### config.mk
export PLATFORM = asap7
export DESIGN_NAME = dma_responder
export DESIGN_NICKNAME = d
export VERILOG_FILES = /design/src/rtl/dma_responder.sv
export SDC_FILE = /design/constraint.sdc
export NUM_CORES = 2
export LEC_CHECK = 0
export BUFFER_PORTS_ARGS = -buffer_cell BUFx4_ASAP7_75t_R
export CORE_ASPECT_RATIO = 1.4
export CORE_UTILIZATION = 59
export CORNER = WC
export DETAILED_ROUTE_END_ITERATION = 8
export PLACE_DENSITY = 0.79
export SETUP_SLACK_MARGIN = 30.0
export SLEW_MARGIN = 15
export SYNTH_ARGS = -nofsm -noshare
export SYNTH_HDL_FRONTEND = slang
export SYNTH_SLANG_ARGS = --single-unit
### constraint.sdc
# times in ps, capacitances in fF
create_clock -name clk -period 822 [get_ports clk]
set_input_delay 164.4 -clock clk [delete_from_list [all_inputs] [get_ports clk]]
set_output_delay 164.4 -clock clk [all_outputs]
set_load 0.5 [all_outputs]
### src/rtl/dma_responder.sv
// Two independent DMA engines: the read side streams memory words into a show-ahead
// FIFO, and the write side drains a FIFO of pushed words into memory.
module dma_responder #(
  parameter int DATA_WIDTH = 32,
  parameter int ADDR_WIDTH = 32,
  parameter int SIZE_WIDTH = 16,
  parameter int FIFO_DEPTH = 16
) (
  input  logic                  clk,
  input  logic                  rst_n,
  input  logic                  rd_go,
  input  logic [ADDR_WIDTH-1:0] rd_addr,
  input  logic [SIZE_WIDTH-1:0] rd_size,
  input  logic                  rd_en,
  output logic [DATA_WIDTH-1:0] rd_data,
  output logic                  empty,
  output logic                  rd_done,
  input  logic                  wr_go,
  input  logic [ADDR_WIDTH-1:0] wr_addr,
  input  logic [SIZE_WIDTH-1:0] wr_size,
  input  logic                  wr_en,
  input  logic [DATA_WIDTH-1:0] wr_data,
  output logic                  full,
  output logic                  wr_done,
  output logic                  mem_rd_req,
  output logic [ADDR_WIDTH-1:0] mem_rd_addr,
  input  logic                  mem_rd_ack,
  input  logic [DATA_WIDTH-1:0] mem_rd_data,
  output logic                  mem_wr_req,
  output logic [ADDR_WIDTH-1:0] mem_wr_addr,
  output logic [DATA_WIDTH-1:0] mem_wr_data,
  input  logic                  mem_wr_ack
);

  localparam int PTR_W = (FIFO_DEPTH > 1) ? $clog2(FIFO_DEPTH) : 1;
  localparam int CNT_W = PTR_W + 1;
  localparam logic [CNT_W-1:0]      DEPTH_C = CNT_W'(FIFO_DEPTH);
  localparam logic [ADDR_WIDTH-1:0] STRIDE  = ADDR_WIDTH'(DATA_WIDTH / 8);
  localparam logic [SIZE_WIDTH-1:0] ONE     = SIZE_WIDTH'(1);

  typedef enum logic [1:0] {R_IDLE, R_FETCH, R_DRAIN} rd_state_t;
  typedef enum logic       {W_IDLE, W_ACTIVE}         wr_state_t;

  // ---------------------------------------------------------------- read side
  rd_state_t             rd_state;
  logic [SIZE_WIDTH-1:0] rd_remain;
  logic [DATA_WIDTH-1:0] rd_mem [FIFO_DEPTH];
  logic [PTR_W-1:0]      rd_wp;
  logic [PTR_W-1:0]      rd_rp;
  logic [CNT_W-1:0]      rd_cnt;
  logic                  rd_push;
  logic                  rd_pop;

  // Request only with a guaranteed landing slot; a pending request cannot lose
  // its slot because only its own ack can fill the FIFO.
  assign mem_rd_req = (rd_state == R_FETCH) && (rd_cnt != DEPTH_C);
  assign rd_push    = mem_rd_req && mem_rd_ack;
  assign rd_pop     = rd_en && (rd_cnt != '0);
  assign empty      = (rd_cnt == '0);
  assign rd_data    = empty ? '0 : rd_mem[rd_rp];

  always_ff @(posedge clk) begin
    if (rd_push) rd_mem[rd_wp] <= mem_rd_data;
  end

  always_ff @(posedge clk or negedge rst_n) begin
    if (!rst_n) begin
      rd_wp  <= '0;
      rd_rp  <= '0;
      rd_cnt <= '0;
    end else begin
      if (rd_push) rd_wp <= rd_wp + PTR_W'(1);
      if (rd_pop)  rd_rp <= rd_rp + PTR_W'(1);
      case ({rd_push, rd_pop})
        2'b10:   rd_cnt <= rd_cnt + CNT_W'(1);
        2'b01:   rd_cnt <= rd_cnt - CNT_W'(1);
        default: rd_cnt <= rd_cnt;
      endcase
    end
  end

  always_ff @(posedge clk or negedge rst_n) begin
    if (!rst_n) begin
      rd_state    <= R_IDLE;
      rd_remain   <= '0;
      mem_rd_addr <= '0;
      rd_done     <= 1'b0;
    end else begin
      case (rd_state)
        R_IDLE: begin
          if (rd_go) begin
            mem_rd_addr <= rd_addr;
            rd_remain   <= rd_size;
            rd_done     <= 1'b0;
            rd_state    <= (rd_size == '0) ? R_DRAIN : R_FETCH;
          end
        end
        R_FETCH: begin
          if (rd_push) begin
            mem_rd_addr <= mem_rd_addr + STRIDE;
            rd_remain   <= rd_remain - ONE;
            if (rd_remain == ONE) rd_state <= R_DRAIN;
          end
        end
        R_DRAIN: begin
          // Completion means the consumer has taken every word, not just fetched.
          if (rd_cnt == '0) begin
            rd_done  <= 1'b1;
            rd_state <= R_IDLE;
          end
        end
        default: rd_state <= R_IDLE;
      endcase
    end
  end

  // --------------------------------------------------------------- write side
  wr_state_t             wr_state;
  logic [SIZE_WIDTH-1:0] wr_len;
  logic [SIZE_WIDTH-1:0] wr_accepted;
  logic [SIZE_WIDTH-1:0] wr_acked;
  logic [DATA_WIDTH-1:0] wr_mem [FIFO_DEPTH];
  logic [PTR_W-1:0]      wr_wp;
  logic [PTR_W-1:0]      wr_rp;
  logic [CNT_W-1:0]      wr_cnt;
  logic                  wr_push;
  logic                  wr_pop;

  assign full        = (wr_cnt == DEPTH_C);
  assign wr_push     = wr_en && (wr_state == W_ACTIVE) && !full && (wr_accepted < wr_len);
  assign mem_wr_req  = (wr_cnt != '0);
  assign wr_pop      = mem_wr_req && mem_wr_ack;
  assign mem_wr_data = mem_wr_req ? wr_mem[wr_rp] : '0;

  always_ff @(posedge clk) begin
    if (wr_push) wr_mem[wr_wp] <= wr_data;
  end

  always_ff @(posedge clk or negedge rst_n) begin
    if (!rst_n) begin
      wr_wp  <= '0;
      wr_rp  <= '0;
      wr_cnt <= '0;
    end else begin
      if (wr_push) wr_wp <= wr_wp + PTR_W'(1);
      if (wr_pop)  wr_rp <= wr_rp + PTR_W'(1);
      case ({wr_push, wr_pop})
        2'b10:   wr_cnt <= wr_cnt + CNT_W'(1);
        2'b01:   wr_cnt <= wr_cnt - CNT_W'(1);
        default: wr_cnt <= wr_cnt;
      endcase
    end
  end

  always_ff @(posedge clk or negedge rst_n) begin
    if (!rst_n) begin
      wr_state    <= W_IDLE;
      wr_len      <= '0;
      wr_accepted <= '0;
      wr_acked    <= '0;
      mem_wr_addr <= '0;
      wr_done     <= 1'b0;
    end else begin
      case (wr_state)
        W_IDLE: begin
          if (wr_go) begin
            mem_wr_addr <= wr_addr;
            wr_len      <= wr_size;
            wr_accepted <= '0;
            wr_acked    <= '0;
            // A zero-length transfer completes without ever leaving idle.
            wr_done     <= (wr_size == '0);
            wr_state    <= (wr_size == '0) ? W_IDLE : W_ACTIVE;
          end
        end
        W_ACTIVE: begin
          if (wr_push) wr_accepted <= wr_accepted + ONE;
          if (wr_pop) begin
            mem_wr_addr <= mem_wr_addr + STRIDE;
            wr_acked    <= wr_acked + ONE;
            if (wr_acked == wr_len - ONE) begin
              wr_done  <= 1'b1;
              wr_state <= W_IDLE;
            end
          end
        end
        default: wr_state <= W_IDLE;
      endcase
    end
  end

endmodule

### asap7_excerpts/config.mk
# From asap7/config.mk (excerpt)
# A value set with ?= is a default, which the design's own settings replace.
export DONT_USE_CELLS          = *x1p*_ASAP7* *xp*_ASAP7*
export DONT_USE_CELLS          += SDF* ICG*
export PLACE_DENSITY ?= 0.60
export MIN_ROUTING_LAYER       ?= M2
export MIN_CLK_ROUTING_LAYER   ?= M4
export MAX_ROUTING_LAYER       ?= M7
### asap7_excerpts/tech.lef
# From asap7/lef/asap7_tech_1x_201209.lef (excerpt)
LAYER M2
  TYPE ROUTING ;
  DIRECTION HORIZONTAL ;
  WIDTH 0.018 ;
  PITCH 0.045 0.036 ;
END M2
LAYER M3
  TYPE ROUTING ;
  DIRECTION VERTICAL ;
  PITCH 0.036 ;
  WIDTH 0.018 ;
END M3
LAYER M4
  TYPE ROUTING ;
  DIRECTION HORIZONTAL ;
  PITCH 0.048 ;
  WIDTH 0.024 ;
END M4
LAYER M5
  TYPE ROUTING ;
  DIRECTION VERTICAL ;
  PITCH 0.048 ;
  WIDTH 0.024 ;
END M5
LAYER M6
  TYPE ROUTING ;
  DIRECTION HORIZONTAL ;
  PITCH 0.064 ;
  WIDTH 0.032 ;
END M6
LAYER M7
  TYPE ROUTING ;
  DIRECTION VERTICAL ;
  PITCH 0.064 ;
  WIDTH 0.032 ;
  TYPE ROUTING ;
  DIRECTION VERTICAL ;
END M7
# From asap7/lef/asap7sc7p5t_28_R_1x_220121a.lef (excerpt)
SITE asap7sc7p5t
  CLASS CORE ;
  SIZE 0.054 BY 0.270 ;
END asap7sc7p5t
### asap7_excerpts/setRC.tcl
# From asap7/setRC.tcl (excerpt)
# Resistance in kohm and capacitance in fF, per um of wire. Final timing uses extracted values instead.
set_layer_rc -layer M2 -resistance 4.62311E-02 -capacitance 1.84542E-01
set_layer_rc -layer M3 -resistance 3.63251E-02 -capacitance 1.53955E-01
set_layer_rc -layer M4 -resistance 2.03083E-02 -capacitance 1.89434E-01
set_layer_rc -layer M5 -resistance 1.93005E-02 -capacitance 1.71593E-01
set_layer_rc -layer M6 -resistance 1.18619E-02 -capacitance 1.76146E-01
set_layer_rc -layer M7 -resistance 1.25311E-02 -capacitance 1.47030E-01
set_wire_rc -signal -resistance 3.23151E-02 -capacitance 1.73323E-01
set_wire_rc -clock -resistance 5.13971E-02 -capacitance 1.44549E-01
### asap7_excerpts/cells.lib
/* An excerpt, not the whole library; the values are those that the flow read. It holds, for a
   selection of cell families, the type with the most instances after synthesis. It also covers part
   of the worst setup path after synthesis. Some of that path's arcs have their delay table, with
   only the index points near the path's slews and loads. Where several tables fit an arc's edges,
   the slowest sets its delay; tables that set no delay on this path are left out. The other tables
   are samples, cut to their first index points. Units and nominal conditions, the same in each
   file, are given once. Other cells, attributes and tables are omitted. */
/* asap7/lib/NLDM/asap7sc7p5t_AO_RVT_SS_nldm_211120.lib.gz */
library (asap7sc7p5t_AO_RVT_SS_nldm_211120) {
  delay_model : table_lookup;
  capacitive_load_unit (1,ff);
  leakage_power_unit : "1pW";
  time_unit : "1ps";
  voltage_unit : "1V";
  input_threshold_pct_fall : 50;
  input_threshold_pct_rise : 50;
  nom_temperature : 100;
  nom_voltage : 0.63;
  output_threshold_pct_fall : 50;
  output_threshold_pct_rise : 50;
  slew_lower_threshold_pct_fall : 10;
  slew_lower_threshold_pct_rise : 10;
  slew_upper_threshold_pct_fall : 90;
  slew_upper_threshold_pct_rise : 90;
  operating_conditions (PVT_0P63V_100C) {
    process : 1;
    temperature : 100;
    voltage : 0.63;
  }
  lu_table_template (delay_template_7x7_x1) {
    variable_1 : input_net_transition;
    variable_2 : total_output_net_capacitance;
  }
  power_lut_template (power_template_7x7_x1) {
    variable_1 : input_transition_time;
    variable_2 : total_output_net_capacitance;
  }
  cell (AO21x1_ASAP7_75t_R) {
    area : 0.08748;
    leakage_power () {
      value : 1595.57;
    }
    pin (Y) {
      direction : output;
      function : "(A1 * A2) + (B)";
      timing () {
        related_pin : "B";
        timing_sense : positive_unate;
        timing_type : combinational;
        when : "(!A1 * A2)";
        cell_rise (delay_template_7x7_x1) {
          index_1 ("10, 20, 40");
          index_2 ("0.72, 1.44");
          values ( \
            "21.4816, 26.4092", \
            "25.0036, 29.9268", \
            "30.6768, 35.6699" \
          );
        }
      }
      internal_power () {
        related_pin : "B";
        when : "(!A1 * !A2)";
        rise_power (power_template_7x7_x1) {
          index_1 ("5, 10");
          index_2 ("0.72, 1.44, 2.88");
          values ( \
            "0.0825674, 0.085276, 0.087346", \
            "0.0801757, 0.0829891, 0.0852547" \
          );
        }
      }
    }
    pin (A1) {
      direction : input;
      capacitance : 0.514506;
    }
    pin (A2) {
      direction : input;
      capacitance : 0.528252;
    }
    pin (B) {
      direction : input;
      capacitance : 0.529141;
    }
  }
}
/* asap7/lib/NLDM/asap7sc7p5t_INVBUF_RVT_SS_nldm_220122.lib.gz */
library (asap7sc7p5t_INVBUF_RVT_SS_nldm_211120) {
  lu_table_template (delay_template_7x7_x1) {
    variable_1 : input_net_transition;
    variable_2 : total_output_net_capacitance;
  }
  cell (BUFx2_ASAP7_75t_R) {
    area : 0.0729;
    pin (Y) {
      direction : output;
      function : "A";
      timing () {
        related_pin : "A";
        timing_sense : positive_unate;
        timing_type : combinational;
        cell_rise (delay_template_7x7_x1) {
          index_1 ("40, 80");
          index_2 ("5.76, 11.52");
          values ( \
            "51.6744, 70.2806", \
            "62.1418, 80.8792" \
          );
        }
      }
    }
    pin (A) {
      direction : input;
      capacitance : 0.5065;
    }
  }
  cell (INVx1_ASAP7_75t_R) {
    area : 0.04374;
    pin (Y) {
      direction : output;
      function : "!A";
      timing () {
        related_pin : "A";
        timing_sense : negative_unate;
        timing_type : combinational;
        cell_rise (delay_template_7x7_x1) {
          index_1 ("40, 80, 160");
          index_2 ("1.44, 2.88, 5.76, 11.52");
          values ( \
            "26.8262, 36.9058, 55.3468, 92.0173", \
            "36.0015, 49.924, 70.5385, 107.323", \
            "47.861, 67.3146, 96.2208, 137.845" \
          );
        }
      }
    }
    pin (A) {
      direction : input;
      capacitance : 0.578766;
    }
  }
}
/* asap7/lib/NLDM/asap7sc7p5t_OA_RVT_SS_nldm_211120.lib.gz */
library (asap7sc7p5t_OA_RVT_SS_nldm_211120) {
  cell (OA21x2_ASAP7_75t_R) {
    area : 0.10206;
    leakage_power () {
      value : 2495.68;
    }
    pin (Y) {
      direction : output;
      function : "(A1 * B) + (A2 * B)";
    }
    pin (A1) {
      direction : input;
      capacitance : 0.513005;
    }
    pin (A2) {
      direction : input;
      capacitance : 0.542924;
    }
    pin (B) {
      direction : input;
      capacitance : 0.531608;
    }
  }
}
/* asap7/lib/NLDM/asap7sc7p5t_SEQ_RVT_SS_nldm_220123.lib */
library (asap7sc7p5t_SEQ_RVT_SS_nldm_220123) {
  lu_table_template (delay_template_7x7) {
    variable_1 : input_net_transition;
    variable_2 : total_output_net_capacitance;
  }
  power_lut_template (passive_power_template_7x1) {
    variable_1 : input_transition_time;
  }
  cell (DFFASRHQNx1_ASAP7_75t_R) {
    area : 0.37908;
    pin (QN) {
      direction : output;
      function : "IQN";
      timing () {
        related_pin : "CLK";
        timing_sense : non_unate;
        timing_type : rising_edge;
        cell_fall (delay_template_7x7) {
          index_1 ("5, 10, 20");
          index_2 ("2.88, 5.76");
          values ( \
            "103.894, 124.444", \
            "105.75, 126.286", \
            "109.433, 129.978" \
          );
        }
      }
    }
    pin (CLK) {
      direction : input;
      capacitance : 0.433982;
    }
    pin (D) {
      direction : input;
      capacitance : 0.527811;
    }
    pin (RESETN) {
      direction : input;
      capacitance : 0.704025;
    }
    pin (SETN) {
      direction : input;
      capacitance : 1.02641;
    }
    ff (IQN,IQNN) {
      clear : "!SETN";
      clocked_on : "CLK";
      next_state : "!D";
      preset : "!RESETN";
    }
  }
  cell (DFFHQNx1_ASAP7_75t_R) {
    area : 0.2916;
    leakage_power () {
      value : 3148.24;
    }
    pin (QN) {
      direction : output;
      function : "IQN";
    }
    pin (CLK) {
      direction : input;
      capacitance : 0.446638;
      internal_power () {
        when : "(!D * !QN)";
        fall_power (passive_power_template_7x1) {
          index_1 ("5, 10");
          values ( \
            "0.451302, 0.449199" \
          );
        }
      }
    }
    pin (D) {
      direction : input;
      capacitance : 0.524726;
    }
    ff (IQN,IQNN) {
      clocked_on : "CLK";
      next_state : "!D";
    }
  }
}
/* asap7/lib/NLDM/asap7sc7p5t_SIMPLE_RVT_SS_nldm_211120.lib.gz */
library (asap7sc7p5t_SIMPLE_RVT_SS_nldm_211120) {
  lu_table_template (delay_template_7x7_x1) {
    variable_1 : input_net_transition;
    variable_2 : total_output_net_capacitance;
  }
  cell (FAx1_ASAP7_75t_R) {
    area : 0.20412;
    pin (CON) {
      direction : output;
      function : "(!A * !B) + (!A * !CI) + (!B * !CI)";
      timing () {
        related_pin : "B";
        timing_sense : negative_unate;
        timing_type : combinational;
        when : "(!A * CI)";
        cell_rise (delay_template_7x7_x1) {
          index_1 ("20, 40, 80");
          index_2 ("0.72, 1.44, 2.88");
          values ( \
            "35.271, 44.8425, 63.7825", \
            "41.2688, 50.8346, 69.5097", \
            "52.4796, 63.4268, 82.0602" \
          );
        }
      }
    }
    pin (SN) {
      direction : output;
      function : "(A * B * !CI) + (A * !B * CI) + (!A * B * CI) + (!A * !B * !CI)";
    }
    pin (A) {
      direction : input;
      capacitance : 1.68142;
    }
    pin (B) {
      direction : input;
      capacitance : 1.83977;
    }
    pin (CI) {
      direction : input;
      capacitance : 1.3961;
    }
  }
  cell (NAND2x1_ASAP7_75t_R) {
    area : 0.08748;
    leakage_power () {
      value : 1019.9;
    }
    pin (Y) {
      direction : output;
      function : "(!A) + (!B)";
      timing () {
        related_pin : "B";
        timing_sense : negative_unate;
        timing_type : combinational;
        cell_fall (delay_template_7x7_x1) {
          index_1 ("40, 80");
          index_2 ("2.88, 5.76");
          values ( \
            "30.5918, 43.5317", \
            "40.4363, 56.6554" \
          );
        }
      }
    }
    pin (A) {
      direction : input;
      capacitance : 0.924899;
    }
    pin (B) {
      direction : input;
      capacitance : 0.924444;
    }
  }
  cell (NOR2x1_ASAP7_75t_R) {
    area : 0.08748;
    leakage_power () {
      value : 1352.53;
    }
    pin (Y) {
      direction : output;
      function : "(!A * !B)";
    }
    pin (A) {
      direction : input;
      capacitance : 0.940205;
    }
    pin (B) {
      direction : input;
      capacitance : 0.955654;
    }
  }
}
# Cells and area after synthesis, for the excerpt's cell types

Cells by type:

| cell             | count | area (um^2) |
|---|---|---|
| AO21x1           | 1047  | 91.592 |
| DFFHQNx1         | 1024  | 298.598 |
| OA21x2           | 675   | 68.890 |
| NAND2x1          | 640   | 55.987 |
| NOR2x1           | 586   | 51.263 |
| BUFx2            | 544   | 39.658 |
| INVx1            | 372   | 16.271 |
| DFFASRHQNx1      | 159   | 60.274 |
| FAx1             | 3     | 0.612 |
| other types (33) | 1525  | 157.945 |
| total            | 6575  | 841.091 |

# Worst setup path after synthesis, arc by arc

No wires, ideal clock.

Path type: flip-flop to flip-flop
Launch clock arrival: 0.0 ps

Arc by arc:

| cell        | timing arc | edge in and out | input transition (ps) | fanout | output load (fF) | arc delay (ps) | arrival at the output (ps) |
|---|---|---|---|---|---|---|---|
| DFFASRHQNx1 | CLK to QN  | rise to fall    | 0.0                   | 6      | 3.51             | 106.5          | 106.5 |
| INVx1       | A to Y     | fall to rise    | 66.0                  | 5      | 2.97             | 46.0           | 152.5 |
| NAND2x1     | B to Y     | rise to fall    | 57.4                  | 9      | 5.21             | 46.5           | 199.1 |
| NOR3x1      | B to Y     | fall to rise    | 59.9                  | 7      | 3.43             | 47.1           | 246.1 |
| BUFx2       | A to Y     | rise to rise    | 65.3                  | 10     | 6.98             | 62.2           | 308.4 |
| NOR2x1      | A to Y     | rise to fall    | 55.6                  | 3      | 3.31             | 43.3           | 351.7 |
| FAx1        | CI to CON  | fall to rise    | 48.3                  | 3      | 1.60             | 52.2           | 404.0 |
| INVx1       | A to Y     | rise to fall    | 81.0                  | 1      | 1.84             | 35.7           | 439.6 |
| FAx1        | B to CON   | fall to rise    | 37.8                  | 2      | 1.58             | 52.0           | 491.6 |
| AND4x1      | B to Y     | rise to rise    | 80.4                  | 1      | 0.53             | 55.8           | 547.4 |
| AO21x1      | B to Y     | rise to rise    | 22.0                  | 1      | 0.86             | 26.5           | 573.9 |
| XNOR2x2     | B to Y     | rise to rise    | 20.2                  | 1      | 0.53             | 33.3           | 607.2 |

Arrival: 607.2 ps
Required time: 787.6 ps
Slack: 180.4 ps

==> flow_summary_export.csv <==
group,metric,value,unit
logic_synthesis,synth-async-reset-ratio,0.134,
timing,tightest_slew,268,ps
critical_path,worstSetupPathType,"reg2out",
drt,dr_wl_m4,1970,um
critical_path,cp_num_buf_inv,3,
die,ios,302,
power_and_ir_drop,cellLeakagePower,11800,nW
clocking,clkTransAtPathRegs,23,ps
clocking,clk_latency,137,ps
die,core,1420,um^2
critical_path,cpLargestDelayFamily,"compound AO/OA/AOI/OAI gates",
critical_path,crit_cells,7,
die,initial_core_util,0.593,
critical_path,crit_start,"wr_rp[1]$_DFFE_PN0P_",
layout,final_nets,6910,
clocking,ctsHoldBuffers,0,
timing,rsz0062_at_grt,"true",
timing,finalSetupViolations,0,
clocking,tritoncts,"built",
logic_synthesis,synth.distinct_cells,42,
layout,area_growth,9.26,%
logic_synthesis,synth-seq-cells,1183,
logic_synthesis,synth_area_per_cell,0.128,um^2
timing,min_period,816,ps
critical_path,cpPeakStageDelay,108,ps
place,io_buffers,301,
critical_path,critPathMaxFanout,81,
logic_synthesis,synth_area,841,um^2
die,num_rows,165,
timing,fin_crit_sh,0.992,
run,maxCapViolCount,0,
timing,hold_viol_final,0,
place,post-place-ws,110,ps
critical_path,endpoint_kind,"output pin",
place,globalplace.congestion,0.570,
place,postPlaceCellArea,864,um^2
drt,m2Wirelength,6520,um
layout,antenna_cells,0,
drt,detailroute.wirelength.m3,10100,um
timing,slew_headroom,0.164,
critical_path,r2r_end,"wr_mem[9][25]$_DFFE_PP_",
clocking,htreeDepth,2,
layout,num-fill-cells,7064,
global_route,first_global_vias,52700,
global_route,grt_max_degree,82,
critical_path,crit_path_cell_trace,"BUFx6f, BUFx16f, OA211x2, OR3x1, OA211x2, OA21x2, BUFx6f",
critical_path,r2r_start,"wr_len[12]$_DFFE_PN0P_",
logic_synthesis,seq_area_frac_synth,0.427,
die,dieArea,1580,um^2
critical_path,critical_path.slowest_cell,"OA211x2",
drt,drt_iter0_drc,1256,
min_path,hold_path_class,"in2async",
timing,worst_slack,6.19,ps
critical_path,required,658,ps
global_route,overflow,0,
power_and_ir_drop,irDropWorstVdd,0.00426,V
timing,finalSetupTns,0,ps
global_route,grt_util_all_layers,0.138,
drt,drtAntennaViolNets,0,
drt,dr.pass1.iters,4,
drt,vias_per_cell,8.12,
logic_synthesis,synthCells,6575,
drt,routed-via-count,58500,
clocking,clk_path_buf_depth,3,
critical_path,start_kind,"register",
die,dieHeight,46.7,um
timing,skew,19.7,ps
layout,area.sequential,359,um^2
layout,multi_input_area,426,um^2
power_and_ir_drop,power.density,6670,nW/um^2
global_route,grt_pass1_wl,28400,um
drt,wirelength,19000,um
timing,fmax,1230,MHz
clocking,cts_root_buf,"BUFx16f",
power_and_ir_drop,finalPower,0.00613,W
layout,drive_above_1_share,0.325,
clocking,clock_sinks,1183,
place,place_hpwl,11500,um
timing,drv_slew,0,
layout,finalInstanceArea,919,um^2
logic_synthesis,yosys_warnings,1,
drt,wire_per_inst,2.63,um
critical_path,r2r_setup_slack,80,ps
critical_path,worstPathArrival,651,ps
critical_path,cp-endpoint,"mem_wr_data[22]",
layout,post-route-util,0.647,
critical_path,r2r_cells,9,
clocking,cts_made_buffers,59,
drt,drc,0,
die,fp.dieW,33.9,um
status,outcome,"complete, no violations",
logic_synthesis,yosys_most_used_dff,"DFFHQNx1",
-- worst min path at each step --
| stage | end | cells past startpoint | start | slack [ps] |
|---|---|---|---|---|
| after floorplan | wr_mem[11][11]$_DFFE_PP_ | 1 | wr_mem[11][11]$_DFFE_PP_ | 73 |
| after global placement | wr_mem[11][11]$_DFFE_PP_ | 1 | wr_mem[11][11]$_DFFE_PP_ | 74 |
| after detailed placement | wr_mem[11][6]$_DFFE_PP_ | 1 | wr_mem[11][6]$_DFFE_PP_ | 76 |
| after CTS | mem_rd_addr[2]$_DFFE_PN0P_ | 1 | rst_n | 29 |
| after global routing | mem_rd_addr[2]$_DFFE_PN0P_ | 1 | rst_n | 31 |
| final | mem_rd_addr[2]$_DFFE_PN0P_ | 1 | rst_n | 34 |
-- sequential cells by signal (all words and copies together) (netlist names), 5 cells and up --
| name | count |
|---|---|
| mem_rd_addr | 32 |
| rd_cnt | 5 |
| wr_acked | 16 |
| rd_remain | 16 |
| wr_mem | 512 |
| wr_len | 16 |
| wr_cnt | 5 |
| mem_wr_addr | 32 |
| wr_accepted | 16 |
| rd_mem | 512 |
-- layout make-up --
cell class / instances / share of cell area
Inverter: 372 / 0.0184
Multi-Input combinational cell: 4429 / 0.463
Tap cell: 413 / 0.0131
Sequential cell: 1183 / 0.391
Timing Repair inverter: 2 / 0.000127
Tie cell: 159 / 0.00757
Clock buffer: 93 / 0.0336
Clock inverter: 17 / 0.00282
Timing Repair Buffer: 533 / 0.0704
-- power by group --
part           internal (W)  switching (W)
Combinational       0.00159        0.00117
Sequential          0.00195       0.000280
Clock              0.000666       0.000469
Total               0.00420        0.00192
-- timing repair --
action	4_1_cts	5_1_grt
setup endpoints to repair	64	64
gates cloned	13	13
gates resized for setup	155	195
pin swaps	16	63
setup buffers	22	19
-- cell families after synthesis --
family,count (synthesis),share of synthesized area
fa+ha+maj,3,0.000728
other cells,1,0.0000520
compound gates,2249,0.267
simple gates,2116,0.223
xor+xnor,61,0.0116
flops,1183,0.427
buf+inv,962,0.0713
-- layer usage --
layer,share of wire,global-route usage,vias to the layer above
M7,0,0,-
M6,0,0,0
M5,0.022,0.0196,0
M4,0.10,0.0273,366
M3,0.53,0.311,3422
M2,0.34,0.306,32600
M1,-,-,22100
-- per-stage QoR --
step / std cells / hold slack [ps]
3_5_place_dp: 7018 / 75.8
5_1_grt: 7201 / 31.2
4_1_cts: 7163 / 28.7
2_1_floorplan: 6733 / 72.9
3_3_place_gp: 7018 / 74.5
6_report: 7201 / 33.7
-- placed cells by master, fill, tap and decap left out, drive strengths merged, types with 18 or more instances in the layout --
master	n
OAI21	133
XNOR2	46
AND4	20
OA211	288
TIEHI	159
AND3	94
AOI22	29
AO21	1047
DFFHQN	1024
NAND2	640
OR5	19
OR3	197
OR2	95
BUF	626
DFFASRHQN	159
OA21	675
INV	386
AND2	412
AOI21	20
NOR2	586
OR4	38
OAI22	18
-- synthesized netlist by cell type, types with 3 or more instances --
master / count / area (um^2)
AOI21x1: 20 / 2.33
AO32x1: 11 / 1.28
OAI22x1: 18 / 2.62
BUFx3: 46 / 4.02
OA22x2: 4 / 0.583
BUFx2: 544 / 39.7
NOR2x1: 586 / 51.3
OR3x1: 196 / 17.1
AO22x1: 5 / 0.656
AOI22x1: 29 / 4.23
OR2x2: 94 / 8.22
OR5x1: 18 / 2.10
AO221x1: 5 / 0.729
OA222x2: 5 / 0.875
INVx1: 372 / 16.3
XNOR2x2: 46 / 7.38
AND3x1: 94 / 8.22
OA211x2: 288 / 33.6
OAI21x1: 133 / 15.5
OA21x2: 675 / 68.9
OR4x2: 4 / 0.467
DFFHQNx1: 1024 / 299
AND4x1: 20 / 2.04
AND2x2: 412 / 36.0
AOI211x1: 3 / 0.525
OR4x1: 34 / 3.47
FAx1: 3 / 0.612
XOR2x2: 15 / 2.41
AND5x1: 13 / 1.52
NAND2x1: 640 / 56.0
DFFASRHQNx1: 159 / 60.3
AO21x1: 1047 / 91.6
No activity file was read; power rests on OpenSTA's default activity.
